==> src/rtl/vlsu_axi_txn_limiter.sv <==
// Outstanding-burst limiter and status tracker between the VLSU and its AXI memory cut.
// Optional stall counters are compiled in with VLSU_TXN_PERF_EN.
module vlsu_axi_txn_limiter #(
   parameter int unsigned MaxRdTxn = 8,
   parameter int unsigned MaxWrTxn = 8,
   parameter int unsigned ArWidth  = 64,
   parameter int unsigned AwWidth  = 64,
   parameter int unsigned WWidth   = 73,
   parameter int unsigned RWidth   = 70,
   parameter int unsigned BWidth   = 8
) (
   input  logic              clk_i,
   input  logic              rst_ni,
   input  logic [ArWidth-1:0] slv_ar_i,
   input  logic              slv_ar_valid_i,
   output logic              slv_ar_ready_o,
   output logic [ArWidth-1:0] mst_ar_o,
   output logic              mst_ar_valid_o,
   input  logic              mst_ar_ready_i,
   input  logic [AwWidth-1:0] slv_aw_i,
   input  logic              slv_aw_valid_i,
   output logic              slv_aw_ready_o,
   output logic [AwWidth-1:0] mst_aw_o,
   output logic              mst_aw_valid_o,
   input  logic              mst_aw_ready_i,
   input  logic [WWidth-1:0]  slv_w_i,
   input  logic              slv_w_last_i,
   input  logic              slv_w_valid_i,
   output logic              slv_w_ready_o,
   output logic [WWidth-1:0]  mst_w_o,
   output logic              mst_w_last_o,
   output logic              mst_w_valid_o,
   input  logic              mst_w_ready_i,
   input  logic [RWidth-1:0]  mst_r_i,
   input  logic              mst_r_last_i,
   input  logic [1:0]        mst_r_resp_i,
   input  logic              mst_r_valid_i,
   output logic              mst_r_ready_o,
   output logic [RWidth-1:0]  slv_r_o,
   output logic              slv_r_last_o,
   output logic              slv_r_valid_o,
   input  logic              slv_r_ready_i,
   input  logic [BWidth-1:0]  mst_b_i,
   input  logic [1:0]        mst_b_resp_i,
   input  logic              mst_b_valid_i,
   output logic              mst_b_ready_o,
   output logic [BWidth-1:0]  slv_b_o,
   output logic              slv_b_valid_o,
   input  logic              slv_b_ready_i,
   output logic              load_pending_o,
   output logic              store_pending_o,
   output logic              load_complete_o,
   output logic              store_complete_o,
   output logic              err_o,
   input  logic              err_clr_i
`ifdef VLSU_TXN_PERF_EN
   ,
   output logic [31:0]       rd_stall_cnt_o,
   output logic [31:0]       wr_stall_cnt_o
`endif
);

   localparam int unsigned RdCntW = $clog2(MaxRdTxn + 1);
   localparam int unsigned WrCntW = $clog2(MaxWrTxn + 1);

   logic [RdCntW-1:0] rd_cnt;
   logic [WrCntW-1:0] wr_cnt;
   logic [WrCntW-1:0] w_credit;
   logic              load_complete_q, store_complete_q, err_q;

   logic rd_ok, wr_ok, w_ok;
   logic ar_hs, aw_hs, w_last_hs, r_hs, r_last_hs, b_hs;
   logic rd_underflow, wr_underflow, resp_err;

   // Gates look only at the registered counts; a retire frees a slot one cycle later.
   assign rd_ok = rd_cnt < RdCntW'(MaxRdTxn);
   assign wr_ok = wr_cnt < WrCntW'(MaxWrTxn);
   assign w_ok  = w_credit != '0;

   assign mst_ar_o       = slv_ar_i;
   assign mst_ar_valid_o = slv_ar_valid_i & rd_ok;
   assign slv_ar_ready_o = mst_ar_ready_i & rd_ok;
   assign mst_aw_o       = slv_aw_i;
   assign mst_aw_valid_o = slv_aw_valid_i & wr_ok;
   assign slv_aw_ready_o = mst_aw_ready_i & wr_ok;
   assign mst_w_o        = slv_w_i;
   assign mst_w_last_o   = slv_w_last_i;
   assign mst_w_valid_o  = slv_w_valid_i & w_ok;
   assign slv_w_ready_o  = mst_w_ready_i & w_ok;

   assign slv_r_o        = mst_r_i;
   assign slv_r_last_o   = mst_r_last_i;
   assign slv_r_valid_o  = mst_r_valid_i;
   assign mst_r_ready_o  = slv_r_ready_i;
   assign slv_b_o        = mst_b_i;
   assign slv_b_valid_o  = mst_b_valid_i;
   assign mst_b_ready_o  = slv_b_ready_i;

   assign ar_hs     = slv_ar_valid_i & mst_ar_ready_i & rd_ok;
   assign aw_hs     = slv_aw_valid_i & mst_aw_ready_i & wr_ok;
   assign w_last_hs = slv_w_valid_i & mst_w_ready_i & w_ok & slv_w_last_i;
   assign r_hs      = mst_r_valid_i & slv_r_ready_i;
   assign r_last_hs = r_hs & mst_r_last_i;
   assign b_hs      = mst_b_valid_i & slv_b_ready_i;

   // A retire with nothing outstanding (and no issue to absorb it) is a protocol error.
   assign rd_underflow = r_last_hs & ~ar_hs & (rd_cnt == '0);
   assign wr_underflow = b_hs & ~aw_hs & (wr_cnt == '0);
   assign resp_err     = (r_hs & (mst_r_resp_i == 2'b10 || mst_r_resp_i == 2'b11)) |
                         (b_hs & (mst_b_resp_i == 2'b10 || mst_b_resp_i == 2'b11));

   always_ff @(posedge clk_i) begin
      if (!rst_ni) begin
         rd_cnt           <= '0;
         wr_cnt           <= '0;
         w_credit         <= '0;
         load_complete_q  <= 1'b0;
         store_complete_q <= 1'b0;
         err_q            <= 1'b0;
      end else begin
         if (ar_hs && !r_last_hs)             rd_cnt <= rd_cnt + RdCntW'(1);
         else if (r_last_hs && !ar_hs && !rd_underflow) rd_cnt <= rd_cnt - RdCntW'(1);

         if (aw_hs && !b_hs)                  wr_cnt <= wr_cnt + WrCntW'(1);
         else if (b_hs && !aw_hs && !wr_underflow) wr_cnt <= wr_cnt - WrCntW'(1);

         if (aw_hs && !w_last_hs)             w_credit <= w_credit + WrCntW'(1);
         else if (w_last_hs && !aw_hs)        w_credit <= w_credit - WrCntW'(1);

         load_complete_q  <= r_last_hs & ~rd_underflow;
         store_complete_q <= b_hs & ~wr_underflow;

         if (rd_underflow || wr_underflow || resp_err) err_q <= 1'b1;
         else if (err_clr_i)                           err_q <= 1'b0;
      end
   end

   assign load_pending_o   = rd_cnt != '0;
   assign store_pending_o  = wr_cnt != '0;
   assign load_complete_o  = load_complete_q;
   assign store_complete_o = store_complete_q;
   assign err_o            = err_q;

`ifdef VLSU_TXN_PERF_EN
   logic [31:0] rd_stall_q, wr_stall_q;

   // Cycles lost to the read limit, and to the write limit or missing W credit.
   always_ff @(posedge clk_i) begin
      if (!rst_ni) begin
         rd_stall_q <= '0;
         wr_stall_q <= '0;
      end else begin
         if (slv_ar_valid_i && !rd_ok) rd_stall_q <= rd_stall_q + 32'd1;
         if ((slv_aw_valid_i && !wr_ok) || (slv_w_valid_i && !w_ok))
            wr_stall_q <= wr_stall_q + 32'd1;
      end
   end

   assign rd_stall_cnt_o = rd_stall_q;
   assign wr_stall_cnt_o = wr_stall_q;
`endif

endmodule

==> config.mk <==
export PLATFORM = ihp-sg13g2
export DESIGN_NAME = vlsu_axi_txn_limiter
export DESIGN_NICKNAME = d
export VERILOG_FILES = /design/src/rtl/vlsu_axi_txn_limiter.sv
export SDC_FILE = /design/constraint.sdc
export NUM_CORES = 1
export LEC_CHECK = 0
export BUFFER_PORTS_ARGS = -buffer_cell sg13g2_buf_2
export CAP_MARGIN = 20
export CORE_AREA = 20 20 185 188
export CTS_BUF_LIST = sg13g2_buf_8
export CTS_CLUSTER_SIZE = 6
export DETAILED_ROUTE_END_ITERATION = 6
export DIE_AREA = 0 0 205 208
export SLEW_MARGIN = 20
export SYNTH_ARGS = -nofsm -noshare
export SYNTH_HDL_FRONTEND = slang
export SYNTH_SLANG_ARGS = --single-unit
==> constraint.sdc <==
create_clock -name clk_i -period 2.5 [get_ports clk_i]
set_input_delay 0.5 -clock clk_i [delete_from_list [all_inputs] [get_ports clk_i]]
set_output_delay 0.5 -clock clk_i [all_outputs]
set_load 0.01 [all_outputs]
==> impl_metrics.py, run 1 <==
metrics = {
    "worst_setup_path": {
        "worstPathArrival_ps": 1350,
        "worstPathMaxFanout": 5,
        "path_class": "primary input to flop",
        "endpoint_kind": "flop",
        "cp-start-kind": "primary input",
        "critPathRequiredTime_ps": 2520,
    },
    "timing": {
        "period_share_pct": 53.1,
        "drv_fanout": 0,
        "hold_viol": 0,
        "slew_headroom_pct": 86.2,
        "setup_ws_ps": 1170,
        "finalCriticalPeriod_ps": 1330,
        "max_freq_mhz": 753,
        "rsz0062_at_grt": "false",
        "setup_viol": 0,
        "fin_setup_tns_ps": 0,
        "slew_violations": 0,
        "fin_skew_ps": 1.35,
        "worst_pin_slew_ps": 345,
    },
    "drt": {
        "ant_nets": 0,
        "drt-total-wl_um": 15900,
        "viasPerCell": 8.24,
        "drc": 0,
        "wl_per_cell_um": 90.4,
        "vias": 1450,
        "drtPass1Iterations": 4,
        "drt_iter0_drc": 62,
    },
    "floorplanning": {
        "pin_count": 594,
        "dieHeight_um": 208,
        "start_util_pct": 14.6,
        "dieArea_um2": 42600,
        "die_w_um": 205,
        "row_count": 43,
        "core_area_um2": 26800,
        "tap-cell-count": 0,
    },
    "global_routing": {
        "antenna_found_initial": 0,
        "use_metal3_pct": 8.40,
        "top_usage_layer": "Metal3",
        "grt_max_degree": 9,
        "grt_pass1_wl_um": 19600,
        "metal4_usage_pct": 2.87,
        "grt_pass1_vias": 1581,
        "use_metal2_pct": 7.66,
        "overflow": 0,
        "track_usage_pct": 4.68,
    },
    "clock_tree": {
        "cts_made_buffers": 5,
        "cts_root_buf": "buf_8",
        "clock_sinks": 15,
        "tritoncts": "done",
        "holdBufCountCts": 0,
        "insertion_delay_ps": 140,
        "clkTransAtPathRegs_ps": 20,
        "cts_resized": 0,
        "htreeDepth": 2,
        "cts_setup_buffers": 0,
        "cts_buffer_depth": 2,
    },
    "synth": {
        "ys_types": 32,
        "synth_xor_area_share_pct": 0.742,
        "ys_seq_elements": 15,
        "ys_seq_area_share_pct": 18.8,
        "syn_inst": 409,
        "synth_mux_area_share_pct": 2.32,
        "synth_compound_area_share_pct": 5.80,
        "ys_warn_count": 1,
        "synth_comb_area_leader": "buffers and inverters",
        "avgSynthCellArea_um2": 9.56,
        "syn-cell-area_um2": 3910,
        "yosys.area_share.simple_pct": 16.1,
    },
    "finish": {
        "drive_gt1_share_pct": 26.7,
        "syn_to_final_growth_pct": -40.1,
        "fin_nets": 475,
        "n_antenna_cell": 0,
    },
    "pwr": {
        "leakage_nw": 1530,
        "max-vdd-ir-drop_mv": 1.07,
        "power_density_nw_per_um2": 281,
    },
    "placed_design": {
        "hpwl_um": 13700,
        "gp_congestion": 0.646,
        "place_ws_ps": 1030,
        "portBuffers": 33,
    },
    "job": {
        "max-cap-violations": 0,
    },
    "outcome": {
        "status": "completed",
    },
    "worst_hold_path": {
        "hold_class": "flop to flop",
    },
}
-- cells by family (layout without fill, tap and decap cells) --
kind of cell	after synthesis	count (layout)
AOI/OAI and AO/OA	22	22
buffers and inverters	302	55
other	1	15
and+or+nand+nor	62	62
xor gates and xnor gates	2	2
muxes	5	5
DFF	15	15
-- layer usage --
metal   vias up  wire, um
Metal5        -         1
Metal4        2      1870
Metal3      128      7820
Metal2      788      6230
Metal1      532         -
-- state kept, by name, summed over array words and instances, names as in the netlist --
| name | flops |
|---|---|
| rd_cnt | 4 |
| w_credit | 4 |
| wr_cnt | 4 |
| err_o | 1 |
| load_complete_o | 1 |
| store_complete_o | 1 |
-- cells in the mapped netlist, drive strengths merged --
library cell | number | area share, %
nand4 | 2 | 0.56
or4 | 1 | 0.37
a21o | 3 | 0.97
tiehi | 1 | 0.19
a22oi | 3 | 0.83
a21oi | 8 | 1.9
o21ai | 6 | 1.4
nand3b | 2 | 0.65
and2 | 6 | 1.4
nor4 | 5 | 2.2
nand2 | 4 | 0.74
a221oi | 2 | 0.74
xnor2 | 2 | 0.74
inv | 12 | 1.7
and3 | 6 | 1.9
nand2b | 2 | 0.46
nor3 | 4 | 1.1
nor2b | 6 | 1.4
or3 | 1 | 0.32
nand3 | 3 | 0.70
nor2 | 18 | 3.5
buf | 290 | 54
mux2 | 5 | 2.3
dfrbpq | 15 | 19
and4 | 2 | 0.74
-- power breakdown --
group	internal (mW)	switching, mW
Clock	0.148	0.0702
Combinational	0.0419	0.0466
Sequential	0.341	0.00744
Total	0.531	0.124
-- placed cells by master (no fill, tap or decap), drive strengths merged --
master / Yosys / layout
a21o: 3 / 3
a21oi: 8 / 8
a221oi: 2 / 2
a22oi: 3 / 3
and2: 6 / 6
and3: 6 / 6
and4: 2 / 2
buf: 290 / 42
dfrbpq: 15 / 15
inv: 12 / 13
mux2: 5 / 5
nand2: 4 / 4
nand2b: 2 / 2
nand3: 3 / 3
nand3b: 2 / 2
nand4: 2 / 2
nor2: 18 / 18
nor2b: 6 / 6
nor3: 4 / 4
nor4: 5 / 5
o21ai: 6 / 6
or3: 1 / 1
or4: 1 / 1
tiehi: 1 / 15
xnor2: 2 / 2
-- stage by stage --
stage	instances	power, mW	util [%]	hold WS (ps)	instance area (um2)
floorplan	423	0.555	-	295	4010
global placement	170	0.439	8.29	311	2220
detailed placement	170	0.439	8.29	320	2220
CTS	176	0.665	8.75	326	2340
global route	176	0.686	8.75	362	2340
finish	176	0.657	8.75	325	2340
-- worst paths after layout --
kind         slack, ps          end  cells past startpoint           start
min reg2reg        330  w_credit[3]                      2     w_credit[3]
max reg2reg       1350    wr_cnt[2]                      5       wr_cnt[3]
max               1170    wr_cnt[2]                      6  mst_aw_ready_i
min                330  w_credit[3]                      2     w_credit[3]
-- cell type report --
cell class	count	area [um2]
Fill cell	2046	24400
Multi-Input combinational cell	91	978
Sequential cell	15	735
Timing Repair Buffer	37	328
Clock buffer	5	118
Tie cell	15	109
Inverter	12	67.1
Clock inverter	1	5.44
-- critical path, cell delays in order --
cell and delay [ps]:
buf_2 60, nand3b_1 200, buf_1 170, and3_2 130
a22oi_1 110, mux2_1 180
No activity file was read; power rests on OpenSTA's default activity.
==> run 2: changes to the inputs <==
--- a/config.mk
+++ b/config.mk
@@ -7,11 +7,11 @@
 export LEC_CHECK = 0
 export BUFFER_PORTS_ARGS = -buffer_cell sg13g2_buf_2
 export CAP_MARGIN = 20
-export CORE_AREA = 20 20 185 188
+export CORE_AREA = 20 20 182 185
 export CTS_BUF_LIST = sg13g2_buf_8
 export CTS_CLUSTER_SIZE = 6
 export DETAILED_ROUTE_END_ITERATION = 6
-export DIE_AREA = 0 0 205 208
+export DIE_AREA = 0 0 202 205
 export SLEW_MARGIN = 20
 export SYNTH_ARGS = -nofsm -noshare
 export SYNTH_HDL_FRONTEND = slang
==> constraint.sdc (replaced) <==
create_clock -name clk_i -period 1.3 [get_ports clk_i]
set_input_delay 0.26 -clock clk_i [delete_from_list [all_inputs] [get_ports clk_i]]
set_output_delay 0.26 -clock clk_i [all_outputs]
set_load 0.01 [all_outputs]
==> run 2 against run 1 <==
  * Global-route usage increased by 0.17 points
  * First-iteration DRC count rose by 27%
  * Total power up 92%
  * Final area rose by 1.2%
  * Final cell count is 2.3% higher
  * Clock power grew 89%
  * Register-to-register slack worse by 1100 ps
  * Combinational power increased by 95%
  * Non-clock buffer count rose by 4
==> impl_metrics.py, run 2 (synthesis results as in run 1) <==
metrics = {
    "drt": {
        "drc": 0,
        "drtPass1Iterations": 4,
        "drt_iter0_drc": 79,
        "viasPerCell": 8.19,
        "vias": 1475,
        "drt-total-wl_um": 15900,
        "ant_nets": 0,
        "wl_per_cell_um": 88.5,
    },
    "floorplanning": {
        "dieArea_um2": 41400,
        "die_w_um": 202,
        "start_util_pct": 15.2,
        "row_count": 42,
        "core_area_um2": 25700,
        "tap-cell-count": 0,
        "dieHeight_um": 205,
        "pin_count": 594,
    },
    "clock_tree": {
        "clkTransAtPathRegs_ps": 20,
        "cts_made_buffers": 5,
        "cts_setup_buffers": 0,
        "htreeDepth": 2,
        "insertion_delay_ps": 140,
        "cts_root_buf": "buf_8",
        "tritoncts": "done",
        "holdBufCountCts": 0,
        "cts_resized": 0,
        "clock_sinks": 15,
        "cts_buffer_depth": 2,
    },
    "pwr": {
        "power_density_nw_per_um2": 531,
        "report.power.total_mw": 1.26,
        "max-vdd-ir-drop_mv": 3.01,
        "leakage_nw": 1460,
    },
    "placed_design": {
        "portBuffers": 33,
        "gp_congestion": 0.603,
        "place_area_um2": 2250,
        "hpwl_um": 14000,
        "place_ws_ps": 191,
    },
    "finish": {
        "mostFrequentLayoutCells": "33 x buf_2, 16 x nor2_1, 15 x dfrbpq_1, 15 x tiehi, 12 x inv_1",
        "stdcell_area_um2": 2370,
        "n_antenna_cell": 0,
        "reg_top3": "rd_cnt (4), w_credit (4), wr_cnt (4)",
        "n_fill_cell": 1959,
        "syn_to_final_growth_pct": -39.4,
        "final_common_cell": "buf_2",
        "drive_gt1_share_pct": 26.1,
        "fin_nets": 479,
    },
    "timing": {
        "fin_skew_ps": 1.14,
        "drv_fanout": 0,
        "finalCriticalPeriod_ps": 1070,
        "worst_pin_slew_ps": 249,
        "rsz0062_at_grt": "false",
        "period_share_pct": 82.1,
        "setup_ws_ps": 233,
        "hold_viol": 0,
        "slew_violations": 0,
        "setup_viol": 0,
        "fin_setup_tns_ps": 0,
        "max_freq_mhz": 938,
        "slew_headroom_pct": 90.1,
    },
    "worst_hold_path": {
        "hold_class": "primary input to flop",
    },
    "global_routing": {
        "track_usage_pct": 4.84,
        "antenna_found_initial": 0,
        "grt_pass1_wl_um": 19600,
        "overflow": 0,
        "grt_max_degree": 9,
        "grt_pass1_vias": 1647,
    },
    "worst_setup_path": {
        "critPathRequiredTime_ps": 1040,
        "path_class": "flop to output pin",
        "worstPathMaxFanout": 7,
        "cp-start-kind": "flop",
        "endpoint_kind": "output pin",
        "worstPathArrival_ps": 810,
    },
    "job": {
        "max-cap-violations": 0,
    },
    "outcome": {
        "status": "completed",
    },
}
[run 2: cell types whose count changed in the layout (fill, tap and decap cells not counted)]
| cell | previous run | this run |
|---|---|---|
| buf_1 | 4 | 8 |
[run 2: path summary, 6_finish.rpt]
check / startpoint / to / slack, ps / cells past startpoint
max: w_credit[1] / slv_w_ready_o / 230 / 3
min: rst_ni / store_complete_o / 320 / 3
max reg2reg: wr_cnt[3] / wr_cnt[2] / 240 / 5
min reg2reg: w_credit[3] / w_credit[3] / 330 / 2
[run 2: cell type report]
| type | instances | area (um2) | area share, % |
|---|---|---|---|
| inverters | 12 | 67.1 | 2.83 |
| multi-input cells | 91 | 978 | 41.3 |
| clock buffers | 5 | 118 | 4.98 |
| flip-flops and latches | 15 | 735 | 31.0 |
| tie cells | 15 | 109 | 4.59 |
| repair buffers | 41 | 357 | 15.1 |
| clock inverters | 1 | 5.44 | 0.230 |
[run 2: power breakdown]
part | switching [mW] | internal, mW
Sequential | 0.0141 | 0.656
Combinational | 0.0914 | 0.0819
Clock | 0.130 | 0.284
Total | 0.235 | 1.02
[run 2: critical path, cell delays in order, from the launching register on]
cell and delay (ps):
dfrbpq_1 230, nor4_2 270, nor2b_1 70, buf_2 100
[run 2: through the flow]
step / hold WS (ps) / util, % / instances
after floorplan: 295 / - / 423
after global placement: 313 / 8.75 / 174
after detailed placement: 323 / 8.75 / 174
after CTS: 316 / 9.23 / 180
after global routing: 329 / 9.23 / 180
final: 322 / 9.23 / 180
[run 2: per-layer routing]
layer   routed length [um]  GRT usage, %  part of all wire [%]  vias up
Metal2                6420          8.44                    40      791
Metal5                 105         0.108                  0.66        -
Metal4                1710          2.45                    11        8
Metal3                7710          8.60                    48      134
Metal1                   -             -                     -      542
==> run 3: changes to the inputs <==
==> constraint.sdc (replaced) <==
create_clock -name clk_i -period 1.1 [get_ports clk_i]
set_input_delay 0.22 -clock clk_i [delete_from_list [all_inputs] [get_ports clk_i]]
set_output_delay 0.22 -clock clk_i [all_outputs]
set_load 0.01 [all_outputs]
==> run 3 against run 2 <==
  * Die area did not move
  * Critical path type is now flop to flop
  * Core utilization up 0.11 points
  * Hold slack lost 38 ps
  * Total power grew 19%
  * Critical path depth up 2
  * Global-route usage shrank 0.056 points
  * Sequential cell count did not move
  * Clock skew up 1.7 ps
  * Largest power group unchanged
==> impl_metrics.py, run 3 (synthesis results as in run 1) <==
metrics = {
    "worst_setup_path": {
        "reg2reg_slack_ps": 110,
        "reg2reg_depth": 5,
        "worstPathMaxFanout": 5,
        "endpoint_kind": "flop",
        "worstPathArrival_ps": 1020,
        "path_class": "flop to flop",
        "critPathRequiredTime_ps": 1120,
        "cp-start-kind": "flop",
    },
    "finish": {
        "regArea_um2": 735,
        "fin_nets": 482,
        "mostFrequentLayoutCells": "36 x buf_2, 16 x nor2_1, 15 x dfrbpq_1, 15 x tiehi, 12 x inv_1",
        "n_antenna_cell": 0,
        "reg_top3": "rd_cnt (4), w_credit (4), wr_cnt (4)",
        "drive_gt1_share_pct": 27.3,
        "syn_to_final_growth_pct": -38.7,
        "multi_input_area_um2": 978,
        "n_fill_cell": 1959,
        "final_common_cell": "buf_2",
    },
    "drt": {
        "drt-metal2-wl_um": 6490,
        "vias": 1463,
        "drc": 0,
        "ant_nets": 0,
        "metal4_length_um": 1670,
        "viasPerCell": 7.99,
        "drtPass1Iterations": 4,
        "drt-total-wl_um": 16000,
        "wl_per_cell_um": 87.2,
        "drt_iter0_drc": 88,
        "metal3_length_um": 7700,
    },
    "floorplanning": {
        "pin_count": 594,
        "dieArea_um2": 41400,
        "row_count": 42,
        "dieHeight_um": 205,
        "die_w_um": 202,
        "start_util_pct": 15.2,
        "tap-cell-count": 0,
        "core_area_um2": 25700,
    },
    "timing": {
        "setup_viol": 0,
        "slew_violations": 0,
        "fin_setup_tns_ps": 0,
        "rsz0062_at_grt": "false",
        "hold_viol": 0,
        "worst_pin_slew_ps": 228,
        "drv_fanout": 0,
        "max_freq_mhz": 1010,
        "slew_headroom_pct": 90.9,
        "period_share_pct": 90.4,
        "whs_ps": 283,
        "fin_skew_ps": 2.82,
        "finalCriticalPeriod_ps": 994,
    },
    "clock_tree": {
        "htreeDepth": 2,
        "cts_resized": 0,
        "tritoncts": "done",
        "insertion_delay_ps": 140,
        "cts_buffer_depth": 2,
        "cts_made_buffers": 5,
        "clkTransAtPathRegs_ps": 20,
        "cts_setup_buffers": 0,
        "cts_root_buf": "buf_8",
        "clock_sinks": 15,
        "holdBufCountCts": 0,
    },
    "placed_design": {
        "hpwl_um": 14000,
        "portBuffers": 33,
        "gp_congestion": 0.607,
    },
    "worst_hold_path": {
        "min_path_cells": 3,
        "hold_class": "primary input to flop",
    },
    "pwr": {
        "power_density_nw_per_um2": 626,
        "leakage_nw": 1460,
        "max-vdd-ir-drop_mv": 2.22,
    },
    "global_routing": {
        "grt_pass1_vias": 1587,
        "track_usage_pct": 4.79,
        "overflow": 0,
        "grt_pass1_wl_um": 19400,
        "grt_max_degree": 9,
        "antenna_found_initial": 0,
    },
    "outcome": {
        "status": "completed",
    },
    "job": {
        "max-cap-violations": 0,
    },
}
-- run 3: cell count changes in the layout (fill, tap and decap cells not counted) --
cell   delta
buf_2     +3
-- run 3: cell type report --
type | instances | share of cell area, %
timing repair buffer | 44 | 16.0
tie | 15 | 4.54
inverter | 12 | 2.80
clock inverter | 1 | 0.227
multi-input combinational | 91 | 40.8
sequential | 15 | 30.7
clock buffer | 5 | 4.92
-- run 3: power by group --
| part | switching (mW) | internal [mW] | total [mW] |
|---|---|---|---|
| Clock | 0.161 | 0.336 | 0.499 |
| Combinational | 0.113 | 0.101 | 0.214 |
| Sequential | 0.0127 | 0.775 | 0.788 |
-- run 3: critical path: stages (launching register included) --
cell      delay, ps
dfrbpq_1        210
nor4_2          210
inv_2            60
and3_2          110
a22oi_1         110
mux2_1          180
-- run 3: through the flow --
| stage | total power, mW | util [%] | instance area (um2) | worst slack (ps) | std cells |
|---|---|---|---|---|---|
| finish | 1.50 | 9.33 | 2400 | 106 | 183 |
| global placement | 1.00 | 8.85 | 2270 | 85.4 | 177 |
| CTS | 1.51 | 9.33 | 2400 | 96.6 | 183 |
| floorplan | 1.26 | - | 4010 | 175 | 423 |
| detailed placement | 1.01 | 8.85 | 2270 | 91.7 | 177 |
| global route | 1.56 | 9.33 | 2400 | 45.6 | 183 |
-- run 3: final timing paths --
kind | endpoint | start
hold / removal | store_complete_o | rst_ni
setup / recovery | wr_cnt[2] | wr_cnt[3]
setup reg to reg | wr_cnt[2] | wr_cnt[3]
hold reg to reg | w_credit[3] | w_credit[3]
-- run 3: layer usage --
metal	vias up	global-route usage [%]	part of all wire, %
Metal5	-	0.108	0.66
Metal4	8	2.45	10
Metal3	130	8.38	48
Metal2	780	8.46	41
Metal1	545	-	-
